Note: the PDK is modified. The flow below ran on ASAP7 with modified .lib files, in which the cells' delays, pin capacitances and power were randomly rescaled. The results are therefore not those of the original ASAP7. The other PDK files (.lef, .gds, wire RC) are unchanged.

File: src/rtl/platform_landing_scan.sv
// rtl/platform_landing_scan.sv - per-frame platform landing scan, one slot per clock
// Optional sloped surfaces under macro PLATFORM_SLOPE_EN.
module platform_landing_scan #(
  parameter int NUM_PLAT = 4,
  parameter int HW       = 11,
  parameter int VW       = 11,
  parameter int CHAR_W   = 64,
  parameter int CHAR_H   = 64,
  parameter int SNAP_TOL = 8,
  parameter int STEP_W   = 64,
  parameter int STEP_DY  = 4,
  localparam int IW      = (NUM_PLAT > 1) ? $clog2(NUM_PLAT) : 1
) (
  input  logic                   clk,
  input  logic                   rst,
  input  logic                   start,
  input  logic [HW-1:0]          char_x,
  input  logic [VW-1:0]          char_y,
  input  logic [NUM_PLAT-1:0]    plat_en,
  input  logic [NUM_PLAT*HW-1:0] plat_hstart,
  input  logic [NUM_PLAT*HW-1:0] plat_hstop,
  input  logic [NUM_PLAT*VW-1:0] plat_vtop,
  input  logic [NUM_PLAT-1:0]    plat_dir,
  output logic                   busy,
  output logic                   done,
  output logic                   on_ground,
  output logic [IW-1:0]          plat_idx,
  output logic [VW-1:0]          land_y
);

  typedef enum logic [1:0] {S_IDLE, S_SCAN, S_DONE} state_t;

  state_t        state;
  logic [HW-1:0] cx_r;
  logic [VW-1:0] cy_r;
  logic [IW-1:0] idx;
  logic          found;
  logic [VW-1:0] best_y;
  logic [IW-1:0] best_idx;

  logic [HW-1:0] hs, he;
  logic [VW-1:0] vt, surf;
  logic [VW:0]   foot;
  logic          hhit, vhit, hit;

  assign hs   = plat_hstart[idx*HW +: HW];
  assign he   = plat_hstop[idx*HW +: HW];
  assign vt   = plat_vtop[idx*VW +: VW];
  assign foot = {1'b0, cy_r} + (VW+1)'(CHAR_H);
  assign hhit = ({1'b0, cx_r} < {1'b0, he}) &&
                (({1'b0, cx_r} + (HW+1)'(CHAR_W)) > {1'b0, hs});
  assign vhit = (foot >= {1'b0, surf}) &&
                (foot <= ({1'b0, surf} + (VW+1)'(SNAP_TOL)));
  assign hit  = plat_en[idx] && hhit && vhit;

`ifdef PLATFORM_SLOPE_EN
  localparam int SH = $clog2(STEP_W);
  localparam int DW = HW + VW + 8;

  logic [HW:0]   cx_c, cx_cl, dx;
  logic [DW-1:0] delta, up_sum;

  // Surface height is evaluated under the sprite's horizontal centre, clamped onto the slot.
  always_comb begin
    cx_c = {1'b0, cx_r} + (HW+1)'(CHAR_W / 2);
    if (cx_c < {1'b0, hs})
      cx_cl = {1'b0, hs};
    else if (cx_c >= {1'b0, he})
      cx_cl = {1'b0, he} - (HW+1)'(1);
    else
      cx_cl = cx_c;
    dx     = (cx_cl - {1'b0, hs}) >> SH;
    delta  = DW'(dx) * DW'(STEP_DY);
    up_sum = DW'(vt) + delta;
    surf   = vt;
    if (plat_dir[idx])
      surf = (up_sum > DW'((2 ** VW) - 1)) ? '1 : up_sum[VW-1:0];
    else
      surf = (delta > DW'(vt)) ? '0 : (vt - delta[VW-1:0]);
  end
`else
  logic unused_cfg;
  assign surf       = vt;
  assign unused_cfg = ^{plat_dir, STEP_W[0], STEP_DY[0]};
`endif

  always_ff @(posedge clk or posedge rst) begin
    if (rst) begin
      state     <= S_IDLE;
      busy      <= 1'b0;
      done      <= 1'b0;
      on_ground <= 1'b0;
      plat_idx  <= '0;
      land_y    <= '0;
      cx_r      <= '0;
      cy_r      <= '0;
      idx       <= '0;
      found     <= 1'b0;
      best_y    <= '0;
      best_idx  <= '0;
    end else begin
      done <= 1'b0;
      case (state)
        S_IDLE: begin
          if (start) begin
            cx_r     <= char_x;
            cy_r     <= char_y;
            found    <= 1'b0;
            best_y   <= '0;
            best_idx <= '0;
            idx      <= '0;
            busy     <= 1'b1;
            state    <= S_SCAN;
          end
        end
        S_SCAN: begin
          // Strict less-than keeps the lowest index on equal heights.
          if (hit && (!found || (surf < best_y))) begin
            found    <= 1'b1;
            best_y   <= surf;
            best_idx <= idx;
          end
          if (idx == IW'(NUM_PLAT - 1))
            state <= S_DONE;
          else
            idx <= idx + IW'(1);
        end
        S_DONE: begin
          done      <= 1'b1;
          busy      <= 1'b0;
          on_ground <= found;
          plat_idx  <= found ? best_idx : '0;
          land_y    <= found ? (best_y - VW'(CHAR_H)) : '0;
          state     <= S_IDLE;
        end
        default: state <= S_IDLE;
      endcase
    end
  end

endmodule
File: config.mk
export PLATFORM = asap7
export DESIGN_NAME = platform_landing_scan
export DESIGN_NICKNAME = d
export VERILOG_FILES = /design/src/rtl/platform_landing_scan.sv
export SDC_FILE = /design/constraint.sdc
export NUM_CORES = 1
export LEC_CHECK = 0
export BUFFER_PORTS_ARGS = -buffer_cell BUFx2_ASAP7_75t_R
export CAP_MARGIN = 20
export CORE_ASPECT_RATIO = 1.25
export CORE_MARGIN = 1
export CORE_UTILIZATION = 47
export CORNER = TC
export CTS_CLUSTER_SIZE = 25
export DETAILED_ROUTE_END_ITERATION = 10
export GPL_TIMING_DRIVEN = 0
export PLACE_DENSITY = 0.74
export SYNTH_ARGS = -nofsm -noshare
export SYNTH_HDL_FRONTEND = slang
export SYNTH_SLANG_ARGS = --single-unit
export TC_NLDM_LIB_FILES = /design/modified/asap7sc7p5t_AO_RVT_TT_nldm_211120.lib /design/modified/asap7sc7p5t_INVBUF_RVT_TT_nldm_220122.lib /design/modified/asap7sc7p5t_OA_RVT_TT_nldm_211120.lib /design/modified/asap7sc7p5t_SIMPLE_RVT_TT_nldm_211120.lib /design/modified/asap7sc7p5t_SEQ_RVT_TT_nldm_220123.lib
File: constraint.sdc
# times in ps, capacitances in fF
create_clock -name clk -period 1050 [get_ports clk]
set_input_delay 52.5 -clock clk [delete_from_list [all_inputs] [get_ports clk]]
set_output_delay 52.5 -clock clk [all_outputs]
set_load 10 [all_outputs]
File: asap7_excerpts/config.mk
# Some lines of asap7/config.mk
# A value set with ?= is a default, which the design's own settings replace.
export DONT_USE_CELLS          = *x1p*_ASAP7* *xp*_ASAP7*
export DONT_USE_CELLS          += SDF* ICG*
export IO_PLACER_H             ?= M4
export IO_PLACER_V             ?= M5
export MIN_ROUTING_LAYER       ?= M2
export MIN_CLK_ROUTING_LAYER   ?= M4
export MAX_ROUTING_LAYER       ?= M7
File: asap7_excerpts/tech.lef
# Some lines of asap7/lef/asap7_tech_1x_201209.lef
LAYER M1
  TYPE ROUTING ;
  DIRECTION VERTICAL ;
  PITCH 0.036 ;
  WIDTH 0.018 ;
END M1
LAYER M2
  TYPE ROUTING ;
  DIRECTION HORIZONTAL ;
  WIDTH 0.018 ;
  PITCH 0.045 0.036 ;
END M2
LAYER M3
  TYPE ROUTING ;
  DIRECTION VERTICAL ;
  PITCH 0.036 ;
  WIDTH 0.018 ;
END M3
LAYER M4
  TYPE ROUTING ;
  DIRECTION HORIZONTAL ;
  PITCH 0.048 ;
  WIDTH 0.024 ;
END M4
LAYER M5
  TYPE ROUTING ;
  DIRECTION VERTICAL ;
  PITCH 0.048 ;
  WIDTH 0.024 ;
END M5
LAYER M6
  TYPE ROUTING ;
  DIRECTION HORIZONTAL ;
  PITCH 0.064 ;
  WIDTH 0.032 ;
END M6
LAYER M7
  TYPE ROUTING ;
  DIRECTION VERTICAL ;
  PITCH 0.064 ;
  WIDTH 0.032 ;
  TYPE ROUTING ;
  DIRECTION VERTICAL ;
END M7
# Some lines of asap7/lef/asap7sc7p5t_28_R_1x_220121a.lef
SITE asap7sc7p5t
  CLASS CORE ;
  SIZE 0.054 BY 0.270 ;
END asap7sc7p5t
File: asap7_excerpts/setRC.tcl
# Some lines of asap7/setRC.tcl
# kohm/um and fF/um, for estimates until the routed wires are extracted.
set_layer_rc -layer M2 -resistance 4.62311E-02 -capacitance 1.84542E-01
set_layer_rc -layer M3 -resistance 3.63251E-02 -capacitance 1.53955E-01
set_layer_rc -layer M4 -resistance 2.03083E-02 -capacitance 1.89434E-01
set_layer_rc -layer M5 -resistance 1.93005E-02 -capacitance 1.71593E-01
set_layer_rc -layer M6 -resistance 1.18619E-02 -capacitance 1.76146E-01
set_layer_rc -layer M7 -resistance 1.25311E-02 -capacitance 1.47030E-01
set_wire_rc -signal -resistance 3.23151E-02 -capacitance 1.73323E-01
set_wire_rc -clock -resistance 5.13971E-02 -capacitance 1.44549E-01
File: asap7_excerpts/modified/cells.lib
/* Modified .lib (not the original ASAP7 values) */
/* Excerpt of the modified library that the flow read. Cells: for some kinds of gate, the type with
   the most total area after synthesis (run 1). It also covers part of the worst setup path after
   layout (run 1). Some of that path's arcs have their delay table, with only the index points near
   the path's slews and loads. Where several tables fit an arc's edges, the slowest sets its delay;
   tables that set no delay on this path are left out. Further tables are examples, with their first
   few index points only. All files have the units and conditions of the first. Everything else is
   left out. */
/* /design/modified/asap7sc7p5t_AO_RVT_TT_nldm_211120.lib (modified) */
library (asap7sc7p5t_AO_RVT_TT_nldm_211120) {
  delay_model : table_lookup;
  capacitive_load_unit (1,ff);
  leakage_power_unit : "1pW";
  time_unit : "1ps";
  voltage_unit : "1V";
  nom_voltage : 0.7;
  lu_table_template (delay_template_7x7_x1) {
    variable_1 : input_net_transition;
    variable_2 : total_output_net_capacitance;
  }
  cell (AO21x1_ASAP7_75t_R) {
    area : 0.08748;
    leakage_power () {
      value : 86.1464;
    }
    pin (Y) {
      direction : output;
      function : "(A1 * A2) + (B)";
      max_capacitance : 46.08;
    }
    pin (A1) {
      direction : input;
      capacitance : 0.689471;
    }
    pin (A2) {
      direction : input;
      capacitance : 0.706825;
    }
    pin (B) {
      direction : input;
      capacitance : 0.707714;
    }
  }
  cell (AO221x1_ASAP7_75t_R) {
    area : 0.1458;
    pin (Y) {
      direction : output;
      function : "(A1 * A2) + (B1 * B2) + (C)";
      max_capacitance : 46.08;
      timing () {
        related_pin : "B1";
        timing_sense : positive_unate;
        timing_type : combinational;
        when : "(A1 * !A2 * B2 * !C)";
        cell_rise (delay_template_7x7_x1) {
          index_1 ("20, 40");
          index_2 ("1.44, 2.88");
          values ( \
            "39.8739, 48.0785", \
            "47.108, 55.3541" \
          );
        }
      }
    }
    pin (A1) {
      direction : input;
      capacitance : 0.585168;
    }
    pin (A2) {
      direction : input;
      capacitance : 0.542631;
    }
    pin (B1) {
      direction : input;
      capacitance : 0.642117;
    }
    pin (B2) {
      direction : input;
      capacitance : 0.601343;
    }
    pin (C) {
      direction : input;
      capacitance : 0.597256;
    }
  }
}
/* /design/modified/asap7sc7p5t_INVBUF_RVT_TT_nldm_220122.lib (modified) */
library (asap7sc7p5t_INVBUF_RVT_TT_nldm_211120) {
  lu_table_template (delay_template_7x7_x1) {
    variable_1 : input_net_transition;
    variable_2 : total_output_net_capacitance;
  }
  cell (BUFx2_ASAP7_75t_R) {
    area : 0.0729;
    leakage_power () {
      value : 160.983;
    }
    pin (Y) {
      direction : output;
      function : "A";
      max_capacitance : 92.16;
    }
    pin (A) {
      direction : input;
      capacitance : 0.68922;
    }
  }
  cell (BUFx4f_ASAP7_75t_R) {
    area : 0.11664;
    pin (Y) {
      direction : output;
      function : "A";
      max_capacitance : 184.32;
      timing () {
        related_pin : "A";
        timing_sense : positive_unate;
        timing_type : combinational;
        cell_rise (delay_template_7x7_x1) {
          index_1 ("80, 160");
          index_2 ("5.76, 11.52");
          values ( \
            "42.9538, 50.02", \
            "54.0111, 61.2289" \
          );
        }
      }
    }
    pin (A) {
      direction : input;
      capacitance : 1.29541;
    }
  }
  cell (INVx1_ASAP7_75t_R) {
    area : 0.04374;
    leakage_power () {
      value : 61.9021;
    }
    pin (Y) {
      direction : output;
      function : "!A";
      max_capacitance : 46.08;
      timing () {
        related_pin : "A";
        timing_sense : negative_unate;
        timing_type : combinational;
        cell_rise (delay_template_7x7_x1) {
          index_1 ("5, 10");
          index_2 ("0.72, 1.44, 2.88");
          values ( \
            "12.4329, 17.7142, 28.0359", \
            "15.6588, 20.9086, 31.1632" \
          );
        }
      }
    }
    pin (A) {
      direction : input;
      capacitance : 0.675722;
    }
  }
}
/* /design/modified/asap7sc7p5t_OA_RVT_TT_nldm_211120.lib (modified) */
library (asap7sc7p5t_OA_RVT_TT_nldm_211120) {
  lu_table_template (delay_template_7x7_x1) {
    variable_1 : input_net_transition;
    variable_2 : total_output_net_capacitance;
  }
  power_lut_template (power_template_7x7_x1) {
    variable_1 : input_transition_time;
    variable_2 : total_output_net_capacitance;
  }
  cell (OA211x2_ASAP7_75t_R) {
    area : 0.11664;
    leakage_power () {
      value : 109.328;
    }
    pin (Y) {
      direction : output;
      function : "(A1 * B * C) + (A2 * B * C)";
      max_capacitance : 92.16;
      timing () {
        related_pin : "B";
        timing_sense : positive_unate;
        timing_type : combinational;
        when : "(A1 * A2 * C)";
        cell_fall (delay_template_7x7_x1) {
          index_1 ("10, 20");
          index_2 ("1.44, 2.88, 5.76");
          values ( \
            "52.6746, 58.4557, 67.5937", \
            "57.3942, 63.1474, 72.3473" \
          );
        }
      }
      internal_power () {
        related_pin : "C";
        when : "(!A1 * A2 * B)";
        rise_power (power_template_7x7_x1) {
          index_1 ("5, 10, 20");
          index_2 ("1.44, 2.88");
          values ( \
            "0.180626, 0.18656", \
            "0.178735, 0.184801", \
            "0.177387, 0.182989" \
          );
        }
      }
    }
    pin (A1) {
      direction : input;
      capacitance : 0.556425;
    }
    pin (A2) {
      direction : input;
      capacitance : 0.589275;
    }
    pin (B) {
      direction : input;
      capacitance : 0.448946;
    }
    pin (C) {
      direction : input;
      capacitance : 0.461078;
    }
  }
}
/* /design/modified/asap7sc7p5t_SIMPLE_RVT_TT_nldm_211120.lib (modified) */
library (asap7sc7p5t_SIMPLE_RVT_TT_nldm_211120) {
  lu_table_template (delay_template_7x7_x1) {
    variable_1 : input_net_transition;
    variable_2 : total_output_net_capacitance;
  }
  power_lut_template (power_template_7x7_x1) {
    variable_1 : input_transition_time;
    variable_2 : total_output_net_capacitance;
  }
  cell (AND2x2_ASAP7_75t_R) {
    area : 0.08748;
    leakage_power () {
      value : 103.352;
    }
    pin (Y) {
      direction : output;
      function : "(A * B)";
      max_capacitance : 92.16;
    }
    pin (A) {
      direction : input;
      capacitance : 0.686323;
    }
    pin (B) {
      direction : input;
      capacitance : 0.747377;
    }
  }
  cell (AND4x1_ASAP7_75t_R) {
    area : 0.10206;
    pin (Y) {
      direction : output;
      function : "(A * B * C * D)";
      max_capacitance : 46.08;
      timing () {
        related_pin : "A";
        timing_sense : positive_unate;
        timing_type : combinational;
        cell_rise (delay_template_7x7_x1) {
          index_1 ("20, 40, 80");
          index_2 ("0.72, 1.44");
          values ( \
            "55.8136, 63.46", \
            "65.3892, 73.1518", \
            "78.6988, 86.5016" \
          );
        }
      }
    }
    pin (A) {
      direction : input;
      capacitance : 0.84436;
    }
    pin (B) {
      direction : input;
      capacitance : 0.78458;
    }
    pin (C) {
      direction : input;
      capacitance : 0.780012;
    }
    pin (D) {
      direction : input;
      capacitance : 0.806246;
    }
  }
  cell (FAx1_ASAP7_75t_R) {
    area : 0.20412;
    pin (CON) {
      direction : output;
      function : "(!A * !B) + (!A * !CI) + (!B * !CI)";
      max_capacitance : 46.08;
      timing () {
        related_pin : "CI";
        timing_sense : negative_unate;
        timing_type : combinational;
        when : "(A * !B)";
        cell_fall (delay_template_7x7_x1) {
          index_1 ("40, 80");
          index_2 ("0.72, 1.44");
          values ( \
            "39.8398, 48.3766", \
            "52.0404, 63.1599" \
          );
        }
      }
    }
    pin (SN) {
      direction : output;
      function : "(A * B * !CI) + (A * !B * CI) + (!A * B * CI) + (!A * !B * !CI)";
      max_capacitance : 46.08;
    }
    pin (A) {
      direction : input;
      capacitance : 2.66736;
    }
    pin (B) {
      direction : input;
      capacitance : 2.9152;
    }
    pin (CI) {
      direction : input;
      capacitance : 2.18191;
    }
  }
  cell (MAJx2_ASAP7_75t_R) {
    area : 0.13122;
    leakage_power () {
      value : 133.716;
    }
    pin (Y) {
      direction : output;
      function : "(A * B) + (A * C) + (B * C)";
      max_capacitance : 92.16;
    }
    pin (A) {
      direction : input;
      capacitance : 0.872522;
    }
    pin (B) {
      direction : input;
      capacitance : 1.64646;
    }
    pin (C) {
      direction : input;
      capacitance : 1.40015;
    }
  }
  cell (NAND2x1_ASAP7_75t_R) {
    area : 0.08748;
    leakage_power () {
      value : 83.0243;
    }
    pin (Y) {
      direction : output;
      function : "(!A) + (!B)";
      max_capacitance : 46.08;
      timing () {
        related_pin : "A";
        timing_sense : negative_unate;
        timing_type : combinational;
        cell_fall (delay_template_7x7_x1) {
          index_1 ("40, 80");
          index_2 ("0.72, 1.44, 2.88");
          values ( \
            "24.197, 29.8457, 39.358", \
            "29.8019, 37.5386, 49.7123" \
          );
        }
      }
      internal_power () {
        related_pin : "B";
        rise_power (power_template_7x7_x1) {
          index_1 ("5, 10, 20");
          index_2 ("0.72, 1.44, 2.88");
          values ( \
            "0.211346, 0.219753, 0.226562", \
            "0.203031, 0.209618, 0.217237", \
            "0.194806, 0.199818, 0.20741" \
          );
        }
      }
    }
    pin (A) {
      direction : input;
      capacitance : 1.03969;
    }
    pin (B) {
      direction : input;
      capacitance : 1.03985;
    }
  }
  cell (NOR2x1_ASAP7_75t_R) {
    area : 0.08748;
    leakage_power () {
      value : 56.6233;
    }
    pin (Y) {
      direction : output;
      function : "(!A * !B)";
      max_capacitance : 46.08;
      timing () {
        related_pin : "A";
        timing_sense : negative_unate;
        timing_type : combinational;
        cell_rise (delay_template_7x7_x1) {
          index_1 ("10, 20, 40, 80");
          index_2 ("2.88, 5.76");
          values ( \
            "21.3775, 33.6379", \
            "24.4288, 36.7199", \
            "29.8125, 42.624", \
            "37.5701, 52.7095" \
          );
        }
      }
    }
    pin (A) {
      direction : input;
      capacitance : 1.04141;
    }
    pin (B) {
      direction : input;
      capacitance : 1.05787;
    }
  }
  cell (OR2x2_ASAP7_75t_R) {
    area : 0.08748;
    leakage_power () {
      value : 154.692;
    }
    pin (Y) {
      direction : output;
      function : "(A) + (B)";
      max_capacitance : 92.16;
      timing () {
        related_pin : "A";
        timing_sense : positive_unate;
        timing_type : combinational;
        cell_rise (delay_template_7x7_x1) {
          index_1 ("5, 10");
          index_2 ("1.44, 2.88, 5.76");
          values ( \
            "28.9697, 34.2521, 43.7016", \
            "31.7319, 37.0393, 46.4932" \
          );
        }
      }
    }
    pin (A) {
      direction : input;
      capacitance : 0.679001;
    }
    pin (B) {
      direction : input;
      capacitance : 0.697824;
    }
  }
  cell (TIEHIx1_ASAP7_75t_R) {
    area : 0.04374;
    leakage_power () {
      value : 1.12235;
    }
    pin (H) {
      direction : output;
      function : "1";
    }
  }
  cell (XNOR2x2_ASAP7_75t_R) {
    area : 0.16038;
    leakage_power () {
      value : 217.614;
    }
    pin (Y) {
      direction : output;
      function : "(A * B) + (!A * !B)";
      max_capacitance : 92.16;
      timing () {
        related_pin : "A";
        timing_sense : positive_unate;
        timing_type : combinational;
        when : "B";
        cell_rise (delay_template_7x7_x1) {
          index_1 ("5, 10");
          index_2 ("1.44, 2.88, 5.76");
          values ( \
            "36.6443, 42.8286, 53.4489", \
            "38.5764, 44.7599, 55.3823" \
          );
        }
      }
    }
    pin (A) {
      direction : input;
      capacitance : 1.23527;
    }
    pin (B) {
      direction : input;
      capacitance : 1.19424;
    }
  }
}
/* /design/modified/asap7sc7p5t_SEQ_RVT_TT_nldm_220123.lib (modified) */
library (asap7sc7p5t_SEQ_RVT_TT_nldm_220123) {
  lu_table_template (delay_template_7x7) {
    variable_1 : input_net_transition;
    variable_2 : total_output_net_capacitance;
  }
  power_lut_template (passive_power_template_7x1) {
    variable_1 : input_transition_time;
  }
  cell (DFFASRHQNx1_ASAP7_75t_R) {
    area : 0.37908;
    leakage_power () {
      value : 395.32;
    }
    pin (QN) {
      direction : output;
      function : "IQN";
      max_capacitance : 46.08;
      timing () {
        related_pin : "CLK";
        timing_sense : non_unate;
        timing_type : rising_edge;
        cell_rise (delay_template_7x7) {
          index_1 ("20, 40");
          index_2 ("0.72, 1.44, 2.88, 5.76");
          values ( \
            "72.7123, 79.4231, 90.4211, 108.614", \
            "79.9093, 86.5996, 97.6117, 115.81" \
          );
        }
      }
    }
    pin (CLK) {
      direction : input;
      capacitance : 0.486044;
      internal_power () {
        when : "(!D * !RESETN * !SETN * !QN)";
        rise_power (passive_power_template_7x1) {
          index_1 ("5, 10, 20");
          values ( \
            "0.408531, 0.404085, 0.396619" \
          );
        }
      }
    }
    pin (D) {
      direction : input;
      capacitance : 0.589763;
    }
    pin (RESETN) {
      direction : input;
      capacitance : 0.776779;
    }
    pin (SETN) {
      direction : input;
      capacitance : 1.13342;
    }
    ff (IQN,IQNN) {
      clear : "!SETN";
      clocked_on : "CLK";
      next_state : "!D";
      preset : "!RESETN";
    }
  }
}
(results with the modified .lib)
; ---- After elaboration in Yosys (flattened, before gate mapping)
; Index checks and enable logic that the tools add are counted.
[classes]
mux = 21
eq_ne = 7
n_lt_le_gt_ge = 6
n_reduce_logical = 15
mul = 1
addsub = 5
shift = 3
[ops]
columns = op, n
row1 = $shiftx 44x7->11, 3
row2 = $mux 11, 3
row3 = $add 11x7->12 const B, 2
row4 = $lt 11x11->1, 2
row5 = $pmux 11 s2, 1
row6 = $add 11x4->12 const B, 1
row7 = $ge 12x11->1, 1
row8 = $gt 12x11->1, 1
row9 = $le 12x12->1, 1
row10 = $mux 2, 6
row11 = $pmux 2 s2, 3
row12 = $sub 11x7->11 const B, 1
row13 = $ne 2x2->1 const B, 4
row14 = $mul 2x4->6 const B, 1
row15 = $reduce_and 2->1, 3
row16 = $reduce_and 3->1, 2
row17 = $logic_and 1x1->1, 5
row18 = $mux 1, 5
row19 = $eq 2x2->1 const B, 2
row20 = $pmux 1 s2, 2
row21 = $reduce_bool 2->1, 2
row22 = $lt 2x3->1 const B, 1
row23 = $add 2x1->2 const B, 1
row24 = $bmux 1 s2, 1
row25 = other kinds (4), 4
[word_totals]
out_inout_bits = 16
elab_cells = 70
input_bits = 165
ff_bits = 56

; ---- Longest topological paths before layout
; Gate-level depths: netlist (run 1).
[logic_depth]
ltp_word = 9
depth_mapped = 17
depth_no_buf = 11

; ---- Worst setup path before layout (run 1)
; No wires, ideal clock.
[synth_path]
kind = reg-to-reg
startpoint = register idx[0]
endpoint = register best_y[3]
t_required_ps = 1024.0
period_less_slack_ps = 843.6
setup_slack_ps = 206.4
t_arrival_ps = 817.6
stages_incl_launch_ff = 17
n_path_buf = 5
setup_ps = 26.0
path_cell_list = DFFASRHQNx1 -> BUFx6f -> BUFx6f -> BUFx3 -> NAND2x1 -> OA211x2 -> NOR2x1 -> BUFx2 -> FAx1 -> OA21x2 -> AND4x1 -> AO221x1 -> AND4x1 -> AND5x2 -> BUFx4f -> AND3x1 -> AO21x2
[synth_between]
elab_chain_len = 9
elab_cells_between_ends = 22
classes_between = add/sub (1) / mul (1) / order compare (5) / eq/ne (1) / shift (3) / mux (4) / reduce/logical (7)
[synth_lines]
columns = element, line
row1 = start: declaration, 36  ; logic [IW-1:0] idx;
row2 = start signal: assignment, 126  ; idx <= idx + IW'(1);
row3 = $mul 2x4->6, "46, 47, 48"
row4 = "$shiftx 44x7->11, on equally long branches", "48, 46, 47"
row5 = $add 11x4->12 (tied with other cells), 53  ; (foot <= ({1'b0, surf} + (VW+1)'(SNAP_TOL)));
row6 = $le 12x12->1 or $logic_and 1x1->1 (tied branches), "53, 50"
row7 = "$logic_and 1x1->1, on equally long branches", "52, 54"
row8 = $logic_and 1x1->1, 54  ; assign hit = plat_en[idx] && hhit && vhit;
row9 = $logic_and 1x1->1, 118  ; if (hit && (!found || (surf < best_y))) begin
row10 = $ne 2x2->1 (no source line), --
row11 = $reduce_and 3->1 (no source line), --
row12 = end signal: assignment, 120  ; best_y <= surf;
row13 = end: declaration, 38  ; logic [VW-1:0] best_y;
; Several ways; a longest one is shown, not always the timed one. The select of a mux whose other input is x is not followed.
; A chain may end at the register's enable or synchronous reset.

; ---- Worst setup path after layout (run 1)
[layout_path]
startpoint = register idx[0]
endpoint = register best_y[5]
; Same word-level chain as after synthesis.

; ---- Use of the excerpt's cells after synthesis (run 1)
[synth_cell_usage]
columns = cell, n, total_area_um2
row1 = DFFASRHQNx1, 56, 21.228
row2 = NAND2x1, 55, 4.811
row3 = OA211x2, 40, 4.666
row4 = AO21x1, 42, 3.674
row5 = INVx1, 80, 3.499
row6 = AND2x2, 35, 3.062
row7 = OR2x2, 35, 3.062
row8 = XNOR2x2, 18, 2.887
row9 = NOR2x1, 32, 2.799
row10 = BUFx2, 30, 2.187
row11 = MAJx2, 11, 1.443
row12 = AND4x1, 9, 0.919
row13 = AO221x1, 3, 0.437
row14 = BUFx4f, 2, 0.233
row15 = FAx1, 1, 0.204
row16 = TIEHIx1, 1, 0.044
row17 = types not in the excerpt (29), 227, 28.110
row18 = total, 677, 83.266

; ---- Worst setup path after layout (run 1), arc by arc
; With extracted wires. A load is pins plus wire; the timer also models wire resistance, so a delay can differ from the table's value at that load.
[layout_launch]
kind = reg-to-reg
launch_clock_arrival_ps = 73.4
[layout_arcs]
columns = cell, arc, edge_in_out, wire_delay_in_ps, input_slew_ps, fanout, output_load_fF, cell_delay_ps, out_arrival_ps
row1 = DFFASRHQNx1, CLK->QN, rise->rise, 0.0, 35.8, 1, 2.05, 89.6, 163.0
row2 = BUFx6f, A->Y, rise->rise, 0.3, 41.8, 8, 11.18, 33.7, 197.1
row3 = BUFx6f, A->Y, rise->rise, 5.9, 32.7, 10, 9.88, 32.6, 235.6
row4 = BUFx3, A->Y, rise->rise, 0.3, 23.2, 10, 10.12, 38.6, 274.5
row5 = NAND2x1, A->Y, rise->fall, 0.4, 41.0, 1, 0.50, 22.6, 297.6
row6 = OA211x2, B->Y, fall->fall, 0.0, 19.3, 1, 1.07, 55.6, 353.2
row7 = NOR2x1, A->Y, fall->rise, 0.1, 20.0, 2, 2.90, 24.2, 377.5
row8 = BUFx2, A->Y, rise->rise, 0.8, 34.4, 10, 10.41, 51.6, 429.9
row9 = FAx1, CI->CON, rise->fall, 0.5, 59.9, 1, 0.67, 45.2, 475.6
row10 = FAx1, CON->SN, fall->rise, 0.0, 62.0, 1, 0.79, 42.7, 518.2
row11 = OA21x2, B->Y, rise->rise, 0.1, 84.7, 2, 1.64, 52.1, 570.3
row12 = AND4x1, A->Y, rise->rise, 0.1, 22.5, 1, 0.76, 57.5, 627.9
row13 = AO221x1, B1->Y, rise->rise, 0.1, 28.2, 1, 2.03, 46.0, 674.0
row14 = AND4x1, C->Y, rise->rise, 0.6, 31.7, 1, 2.18, 76.9, 751.5
row15 = AND5x2, B->Y, rise->rise, 0.6, 51.8, 7, 7.74, 110.1, 862.2
row16 = BUFx4f, A->Y, rise->rise, 1.2, 84.1, 10, 9.37, 47.5, 910.9
row17 = AND3x1, C->Y, rise->rise, 1.5, 31.8, 1, 0.95, 53.5, 965.9
row18 = AO21x2, B->Y, rise->rise, 0.1, 29.7, 1, 0.64, 27.1, 993.1
[layout_capture]
t_arrival_ps = 993.2
t_required_ps = 1103.4
setup_slack_ps = 110.2

(results with the modified .lib)
==> flow_summary_export.csv, run 1 <==
group,metric,value,unit
place,place_area,102,µm²
place,portBuffers,176,
yosys,avgSynthCellArea,0.123,µm²
critical_path,endpoint_kind,"flop",
timing,finalSetupViolations,0,
grt,grt-ovfl-total,0,
power_and_ir_drop,ir_drop,0.00174,V
clock_network,h-tree-depth,2,
die,fp-row-count,54,
yosys,yosys_warnings,1,
drt,m4_length,222,µm
grt,grt_pass1_vias,6712,
clock_network,cts_tree,"built",
timing,holdWs,3.23,ps
timing,relSlewSlack,57.6,%
cells_and_area,final_nets,1086,
grt,grt_start_max_net_pins,27,
die,io_pins,181,
clock_network,clockBufferDepth,2,
clock_network,cts_setup_buffers,0,
critical_path,regToRegSetupSlack,110,ps
critical_path,r2r_cells,16,
cells_and_area,antenna_cells,0,
critical_path,critPathLaunchType,"flop",
worst_hold_path,hold_end,"cy_r[8]",
critical_path,reg2reg_from,"idx[0]",
timing,hold_viol_final,0,
critical_path,critPathKind,"reg2reg",
clock_network,cts_root_buffer,"BUFx4",
clock_network,clk_latency,73,ps
place,post-place-ws,120,ps
yosys,ys_types,45,
drt,wl_m2,676,µm
die,coreArea,172,µm²
worst_hold_path,min_path_cells,2,
grt,grt_use_total,10.8,%
die,die-area,235,µm²
drt,drt-total-wl,2.05,mm
drt,wl_m3,1.04,mm
drt,wl_per_cell,2.00,µm
critical_path,cp.arrival,993,ps
power_and_ir_drop,p_leak,73.3,nW
timing,post-route-period-util,89.5,%
cells_and_area,finalInstanceArea,103,µm²
place,dp_hpwl,1.77,mm
timing,rsz0062_at_grt,"false",
clock_network,cts_made_buffers,5,
drt,drc_errors,0,
yosys,yosys-top-cells-area,"DFFASRHQNx1 25%, NAND2x1 5.8%, OA211x2 5.6%",
drt,vias,6909,
worst_hold_path,worst_hold_startpoint,"char_y[8]",
yosys,syn_inst,677,
drt,vias_per_cell,6.72,
place,place_congestion,0.576,
yosys,ys_seq_area_share,25.5,%
critical_path,cp_cell_sequence,"BUFx6f, BUFx6f, BUFx3, NAND2x1, OA211x2, NOR2x1, BUFx2, FAx1, OA21x2, AND4x1, AO221x1, AND4x1, AND5x2, BUFx4f, AND3x1, AO21x2",
critical_path,r2r-end,"best_y[5]",
die,initial_core_util,48.3,%
critical_path,cp_max_fo,10,
power_and_ir_drop,report.power.total,0.859,mW
drt,drt_iter0_drc,109,
timing,worst_pin_slew,136,ps
cells_and_area,drive_gt1_share,49.6,%
timing,finClkSkew,4.90,ps
flow_run,max_cap_viol_count,0,
timing,post-route-min-period,940,ps
worst_hold_path,hold_class,"in2reg",
grt,grt_pass1_wl,3.23,mm
critical_path,crit_path_top_delay_cell,"AND5x2",
drt,antenna_left,0,
drt,firstDrtPassIters,4,
yosys,synth-seq-cells,56,
cells_and_area,area_growth,23.8,%
clock_network,clock-sinks,56,
timing,max_freq,1060,MHz
timing,maxSlewViolCount,0,
power_and_ir_drop,power_density,8330,nW/µm²
clock_network,cts.clk_slew.worst_paths,36,ps
critical_path,slowest_delay,110,ps
yosys,netlist_area,83.3,µm²
cells_and_area,final.fill_count,1018,
drt,highest_layer,"M5",
critical_path,required,1103,ps
clock_network,cts_resized,0,
die,die_x,13.9,µm
timing,layout_setup_ws,110,ps
die,die_y,16.9,µm
yosys,yosys.area.top_type,"DFFASRHQNx1",
yosys,synth_top_area_share,25.5,%
timing,finalSetupTns,0,ps
run_status,status,"complete, no violations",
synth_stat cells, drive strengths merged:
cell and count:
INV 83, DFFASRHQN 56, NAND2 55, AO21 48, BUF 43, OA21 43
OA211 40, AND2 36, OR2 35, NOR2 32, OAI21 30, OR3 25
AND3 24, XNOR2 18, AO211 13, AOI211 12, MAJ 11, AND4 10
OAI22 9, OR4 9, XOR2 9, AOI21 7, NOR3 5, AOI22 4
AO221 3, OA222 3, AND5 2, AO22 2, AO32 2, OA31 2
AO222 1, AO31 1, AOI221 1, FA 1, OA22 1, TIEHI 1
how the worst max path moves through the flow:
| stage | endpoint | startpoint |
|---|---|---|
| floorplan | best_y[3] | idx[0] |
| global placement | best_y[5] | idx[0] |
| detailed placement | best_y[4] | idx[0] |
| CTS | best_y[4] | idx[0] |
| global route | best_y[5] | idx[0] |
| finish | best_y[5] | idx[0] |
through the flow:
step	utilization [%]	std cells
5_1_grt	59.8	1028
3_3_place_gp	59.0	1016
3_5_place_dp	59.3	1018
4_1_cts	59.7	1026
6_report	59.8	1028
2_1_floorplan	-	732
metal layers:
metal / track usage (%) / vias up
M1: - / 2769
M2: 20.5 / 3622
M3: 23.7 / 423
M4: 4.20 / 95
M5: 3.73 / 0
M6: 0 / 0
M7: 0 / -
placed cells by master, fill, tap and decap left out, types with 7 or more instances in the layout:
master,count
BUFx2,209
INVx1,79
DFFASRHQNx1,56
TIEHIx1,56
NAND2x1,55
OA21x2,43
AO21x1,42
OA211x2,40
AND2x2,35
OR2x2,35
NOR2x1,32
OAI21x1,30
OR3x1,25
AND3x1,24
XNOR2x2,18
AO211x2,13
AOI211x1,12
MAJx2,11
XOR2x2,9
OAI22x1,9
AND4x1,9
OR4x1,9
BUFx3,7
AOI21x1,7
critical path: cells and delay by family (launching register included):
kind / cells / cell delay [ps]
and+or+nand+nor: 6 / 345
buffers and inverters: 5 / 204
adders and majority gates: 1 / 88
AOI/OAI and AO/OA: 4 / 181
DFF: 1 / 90
layout make-up:
| class | instances | area [µm²] | area share (%) |
|---|---|---|---|
| tap | 108 | 3.15 | 3.06 |
| tie | 56 | 2.45 | 2.38 |
| clock inverter | 2 | 0.146 | 0.141 |
| inverter | 83 | 3.76 | 3.65 |
| timing repair buffer | 181 | 13.5 | 13.1 |
| buffer | 43 | 3.62 | 3.51 |
| sequential | 56 | 21.2 | 20.6 |
| clock buffer | 5 | 0.510 | 0.495 |
| multi-input combinational | 494 | 54.6 | 53.0 |
repair_timing:
action | 4_1_cts | 5_1_grt
endpoints found under the hold margin | 9 | 2
hold buffers | 1 | 2
endpoints found under the setup margin | 0 | 0
sequential cells by signal, indices dropped and copies added (netlist names):
name,cells
best_idx,2
best_y,11
busy,1
cx_r,11
cy_r,11
done,1
found,1
idx,2
land_y,11
on_ground,1
plat_idx,2
state,2
where the power goes:
| group | switching (mW) | internal, mW | total, mW |
|---|---|---|---|
| clock network | 0.0209 | 0.0102 | 0.0311 |
| logic | 0.333 | 0.324 | 0.657 |
| registers | 0.0321 | 0.138 | 0.170 |
| total | 0.386 | 0.472 | 0.859 |
cells by family after synthesis:
family / Yosys count / synth area share (%)
adders and majority gates: 12 / 1.98
buffers and inverters: 126 / 8.83
DFF: 56 / 25.5
and+or+nand+nor: 233 / 25.6
other: 1 / 0.0525
AOI/OAI and AO/OA: 222 / 32.8
xor gates and xnor gates: 27 / 5.20
Note: power is estimated with default switching activity, not from simulation.
==> run 2: changes to the inputs <==
--- a/config.mk
+++ b/config.mk
@@ -5,16 +5,17 @@
 export SDC_FILE = /design/constraint.sdc
 export NUM_CORES = 1
 export LEC_CHECK = 0
+export ABC_AREA = 1
 export BUFFER_PORTS_ARGS = -buffer_cell BUFx2_ASAP7_75t_R
 export CAP_MARGIN = 20
 export CORE_ASPECT_RATIO = 1.25
 export CORE_MARGIN = 1
-export CORE_UTILIZATION = 47
+export CORE_UTILIZATION = 35
 export CORNER = TC
 export CTS_CLUSTER_SIZE = 25
 export DETAILED_ROUTE_END_ITERATION = 10
 export GPL_TIMING_DRIVEN = 0
-export PLACE_DENSITY = 0.74
+export PLACE_DENSITY = 0.57
 export SYNTH_ARGS = -nofsm -noshare
 export SYNTH_HDL_FRONTEND = slang
 export SYNTH_SLANG_ARGS = --single-unit
(results with the modified .lib)
==> run 2 against run 1 <==
Total power is 27% higher. Maximum frequency up 1.9%. Clock power grew 31%. Area after synthesis is 22% higher. Die area increased by 55%. Final cell count grew 25%. Synthesized cell count up 30%. Sequential cell count is the same. Critical path depth grew 4. Final area is 21% higher. Via count rose by 14%. Critical path type unchanged. Largest power group unchanged.
==> flow_summary_export.csv, run 2 <==
group,metric,value,unit
yosys,ys_types,36,
grt,grt_pass1_vias,7695,
critical_path,required,1104,ps
cells_and_area,final_cell_mix,"261 x NOR2x1, 218 x BUFx2, 133 x INVx1, 72 x NOR3x1, 65 x AO21x1",
cells_and_area,area_growth,22.0,%
die,fp-row-count,70,
clock_network,cts_setup_buffers,0,
run_status,status,"complete, no violations",
flow_run,max_cap_viol_count,0,
clock_network,clockBufferDepth,2,
grt,grt_start_max_net_pins,23,
yosys,netlist_area,102,µm²
cells_and_area,final_nets,1306,
die,io_pins,181,
drt,drc_errors,0,
power_and_ir_drop,p_leak,76.6,nW
power_and_ir_drop,report.power.total,1.09,mW
timing,finalSetupViolations,0,
grt,grt-ovfl-total,0,
timing,post-route-min-period,922,ps
worst_hold_path,hold_class,"in2async",
critical_path,critPathKind,"reg2reg",
cells_and_area,layout_commonest_cell,"NOR2x1",
drt,firstDrtPassIters,3,
drt,drt-total-wl,2.62,mm
timing,holdWs,5.51,ps
drt,wl_per_cell,2.05,µm
clock_network,cts_root_buffer,"BUFx4",
clock_network,cts_resized,0,
yosys,synth-seq-cells,56,
yosys,yosys.area.top_type,"NOR2x1",
timing,hold_viol_final,0,
clock_network,cts_made_buffers,5,
timing,max_freq,1080,MHz
timing,finClkSkew,6.82,ps
timing,relSlewSlack,58.6,%
clock_network,ctsHoldBuffers,23,
timing,post-route-period-util,87.8,%
yosys,syn_inst,877,
clock_network,h-tree-depth,2,
die,coreArea,288,µm²
drt,wl_m2,960,µm
yosys,avgSynthCellArea,0.116,µm²
clock_network,clk_latency,78,ps
place,portBuffers,176,
die,die_y,21.1,µm
yosys,yosys-top-cells-area,"NOR2x1 22%, DFFASRHQNx1 21%, NOR3x1 11%",
cells_and_area,drive_gt1_share,30.7,%
drt,m4_length,193,µm
critical_path,endpoint_kind,"flop",
power_and_ir_drop,ir_drop,0.00205,V
die,die-area,364,µm²
yosys,synth.most_common_cell,"NOR2x1",
clock_network,cts.clk_slew.worst_paths,41,ps
clock_network,cts_tree,"built",
yosys,ys_seq_area_share,20.8,%
cells_and_area,antenna_cells,0,
drt,vias,7875,
yosys,synth_top_area_share,22.4,%
yosys,synthArstFlopShare,100,%
yosys,synth_flop_cell,"DFFASRHQNx1",
timing,worst_pin_slew,132,ps
cells_and_area,final.fill_count,1688,
grt,grt_use_total,8.85,%
yosys,yosys_warnings,1,
place,place_congestion,0.551,
grt,grt_pass1_wl,4.02,mm
drt,vias_per_cell,6.15,
clock_network,clock-sinks,56,
yosys,synthTopCellsByCount,"261 x NOR2x1, 133 x INVx1, 72 x NOR3x1",
drt,wl_m3,1.38,mm
place,dp_hpwl,2.21,mm
drt,drt_iter0_drc,85,
critical_path,critPathLaunchType,"flop",
critical_path,cp.arrival,977,ps
drt,antenna_left,0,
die,initial_core_util,35.4,%
timing,maxSlewViolCount,0,
timing,finalSetupTns,0,ps
critical_path,cp_max_fo,10,
die,die_x,17.3,µm
timing,rsz0062_at_grt,"false",
power_and_ir_drop,power_density,8760,nW/µm²
==> run 2: final cells by class <==
class                      count  area, µm²  area share [%]
inverter                     145       6.77            5.44
multi-input combinational    636       69.9            56.2
clock inverter                 2      0.131           0.105
buffer                        39       4.01            3.22
tie                           56       2.45            1.97
timing repair buffer         201       15.0            12.0
tap                          140       4.08            3.28
sequential                    56       21.2            17.1
clock buffer                   6      0.831           0.668
==> run 2: final timing paths <==
kind | start | to | cells past startpoint | slack, ps
max | idx[0] | best_y[3] | 20 | 128
min | rst | cx_r[1] | 3 | 6
max reg2reg | idx[0] | best_y[3] | 20 | 128
min reg2reg | land_y[8] | land_y[8] | 1 | 82
max in group asynchronous | rst | on_ground | 4 | 940
min in group clk | char_x[3] | cx_r[3] | 3 | 10
==> run 2: report_power, final <==
group / total, mW / internal [mW] / switching (mW)
Clock: 0.0407 / 0.0168 / 0.0239
Sequential: 0.192 / 0.156 / 0.0361
Combinational: 0.857 / 0.337 / 0.520
Total: 1.09 / 0.510 / 0.580
==> run 2: routing by layer <==
layer | track usage, % | vias up | share of wire [%]
M1 | - | 3240 | -
M5 | 2.18 | 0 | 3.6
M7 | 0 | - | 0
M6 | 0 | 0 | 0
M2 | 17.6 | 4198 | 37
M3 | 19.8 | 345 | 52
M4 | 3.05 | 92 | 7.4
==> run 2: worst max-delay path, cell delays in order, from the launching register on <==
cell and delay, ps:
DFFASRHQNx1 133, INVx6 70, BUFx12f 43, BUFx3 38
AO21x1 45, AND2x4 70, FAx1 114, OAI21x1 48
AO21x1 42, NOR2x1 15, NOR2x1 16, OAI21x1 20
NOR2x1 22, NOR3x1 17, NAND2x1 27, NOR2x1 24
INVx1 33, NOR2x2 36, BUFx12f 36, NOR3x1 20
NOR2x2 16
==> run 2: per-stage QoR <==
stage	cells	setup WS, ps	util, %	cell area (µm²)
2_1_floorplan	932	216	-	104
3_3_place_gp	1248	138	42.1	121
3_5_place_dp	1250	134	42.3	122
4_1_cts	1281	127	43.2	124
5_1_grt	1281	86.4	43.2	124
6_report	1281	128	43.2	124
==> run 2: cell families (layout without fill, tap and decap cells) <==
family	after synthesis	in the layout	synth area share, %
xor+xnor	18	18	2.83
buf+inv	184	393	10.5
other cells	1	56	0.0429
flops	56	56	20.8
compound gates	211	211	23.4
simple gates	405	405	42.1
fa+ha+maj	2	2	0.329
==> run 3: changes to the inputs <==
--- a/config.mk
+++ b/config.mk
@@ -8,7 +8,7 @@
 export ABC_AREA = 1
 export BUFFER_PORTS_ARGS = -buffer_cell BUFx2_ASAP7_75t_R
 export CAP_MARGIN = 20
-export CORE_ASPECT_RATIO = 1.25
+export CORE_ASPECT_RATIO = 2
 export CORE_MARGIN = 1
 export CORE_UTILIZATION = 35
 export CORNER = TC
(results with the modified .lib)
==> run 3 against run 2 <==
Register-to-register slack improved by 2 ps. Total power increased by 0.68%. Critical path depth unchanged. Sequential power about the same. Largest cell class unchanged. Highest routed layer unchanged.
==> flow_summary_export.csv, run 3 (same netlist as run 2, synthesis figures left out) <==
group,metric,value,unit
drt,m4_length,238,µm
timing,rsz0062_at_grt,"false",
critical_path,critPathKind,"reg2reg",
place,post-place-ws,122,ps
drt,wl_m3,1.26,mm
power_and_ir_drop,p_clk_share,4.2,%
power_and_ir_drop,power.internal,0.512,mW
timing,finClkSkew,4.82,ps
cells_and_area,final_nets,1283,
critical_path,r2r-end,"best_y[6]",
drt,antenna_left,0,
cells_and_area,instances_no_fill,1296,
run_status,status,"complete, no violations",
timing,max_freq,1090,MHz
power_and_ir_drop,p_sw_share,53.3,%
critical_path,setup.worst_path.start,"idx[0]",
clock_network,cts_root_buffer,"BUFx8",
clock_network,cts_tree,"built",
power_and_ir_drop,power.switching,0.585,mW
clock_network,cts.clk_slew.worst_paths,28,ps
timing,relSlewSlack,58.3,%
die,die-area,368,µm²
place,place_inst,1288,
drt,highest_layer,"M5",
cells_and_area,antenna_cells,0,
drt,vias,7934,
critical_path,endpoint_kind,"flop",
clock_network,clk_latency,64,ps
timing,holdWs,6.43,ps
grt,grt_start_max_net_pins,23,
worst_hold_path,hold_class,"in2async",
critical_path,critPathLaunchType,"flop",
critical_path,cp.arrival,962,ps
clock_network,cts_resized,0,
timing,finalSetupTns,0,ps
die,coreArea,288,µm²
drt,wl_per_cell,2.08,µm
power_and_ir_drop,power_density,8850,nW/µm²
critical_path,r2r_cells,20,
drt,vias_per_cell,6.12,
drt,drt-total-wl,2.69,mm
place,place_congestion,0.574,
grt,grt_pass1_wl,4.14,mm
power_and_ir_drop,pwr-share-comb,78.3,%
grt,grt_use_total,9.00,%
critical_path,regToRegSetupSlack,129,ps
critical_path,setup.worst_path.end,"best_y[6]",
power_and_ir_drop,pwr-share-seq,17.5,%
cells_and_area,area_growth,21.7,%
power_and_ir_drop,ir_drop,0.00171,V
timing,post-route-min-period,921,ps
drt,drt_iter0_drc,49,
die,die_x,14.1,µm
timing,hold_viol_final,0,
grt,grt-ovfl-total,0,
drt,wl_m2,1.14,mm
die,io_pins,181,
place,dp_hpwl,2.22,mm
cells_and_area,finish.utilization,43.1,%
critical_path,required,1091,ps
die,die_y,26.1,µm
clock_network,cts_made_buffers,5,
flow_run,max_cap_viol_count,0,
clock_network,clockBufferDepth,2,
timing,worst_pin_slew,133,ps
cells_and_area,layout_commonest_cell,"NOR2x1",
critical_path,cp_max_fo,10,
power_and_ir_drop,p_leak,75.2,nW
timing,layout_setup_ws,129,ps
clock_network,cts_setup_buffers,0,
place,portBuffers,176,
cells_and_area,final_cell_mix,"261 x NOR2x1, 195 x BUFx2, 132 x INVx1, 72 x NOR3x1, 65 x AO21x1",
drt,drc_errors,0,
die,initial_core_util,35.4,%
drt,firstDrtPassIters,3,
clock_network,ctsHoldBuffers,0,
die,fp-row-count,89,
timing,finalSetupViolations,0,
critical_path,reg2reg_from,"idx[0]",
timing,post-route-period-util,87.7,%
cells_and_area,drive_gt1_share,29.3,%
timing,maxSlewViolCount,0,
grt,grt_pass1_vias,7707,
clock_network,clock-sinks,56,
clock_network,h-tree-depth,2,
## run 3: changes by cell type in the layout (fill, tap and decap cells not counted), sizes merged
| cell | delta |
|---|---|
| BUF | -24 |
| INV | +1 |
## run 3: stage by stage
stage | instance area (µm²) | power (mW)
after global placement | 122 | 1.05
after detailed placement | 123 | 1.06
after CTS | 124 | 1.10
after global routing | 124 | 1.14
after floorplan | 104 | 0.957
final | 124 | 1.10
## run 3: per-layer routing
layer,track usage (%),up-vias
M7,0,-
M3,17.9,398
M6,0,0
M2,21.6,4288
M1,-,3194
M4,2.69,54
M5,1.55,0
## run 3: worst min-delay path by stage
stage | start | endpoint | cells after the start
after floorplan | char_y[6] | cy_r[6] | 1
after global placement | land_y[8] | land_y[8] | 1
after detailed placement | land_y[8] | land_y[8] | 1
after CTS | char_y[4] | cy_r[4] | 2
after global routing | char_y[4] | cy_r[4] | 2
final | rst | land_y[10] | 2
## run 3: cell type report
type | instances | area (µm²)
fill | 1566 | 164
timing repair buffer | 178 | 13.3
tap | 178 | 5.19
clock buffer | 5 | 0.875
tie | 56 | 2.45
buffer | 39 | 4.01
multi-input combinational | 636 | 69.9
inverter | 145 | 6.77
sequential | 56 | 21.2
clock inverter | 3 | 0.306
## run 3: worst max-delay path: stages (launching register included)
cell         delay [ps]
DFFASRHQNx1         129
INVx6                68
BUFx12f              42
BUFx3                41
AO21x1               44
AND2x4               65
FAx1                110
OAI21x1              47
AO21x1               42
NOR2x1               15
NOR2x1               17
OAI21x1              24
NOR2x1               26
NOR3x1               18
NAND2x1              29
NOR2x1               26
INVx1                34
NOR2x2               37
BUFx12f              36
NOR3x1               20
NOR2x2               16
## run 3: power groups by stage
stage,clock network (mW),registers (mW),logic (mW)
2_1_floorplan,0,0.191,0.765
3_3_place_gp,0,0.196,0.855
3_5_place_dp,0,0.195,0.861
4_1_cts,0.0471,0.192,0.864
5_1_grt,0.0485,0.195,0.899
6_report,0.0458,0.192,0.859
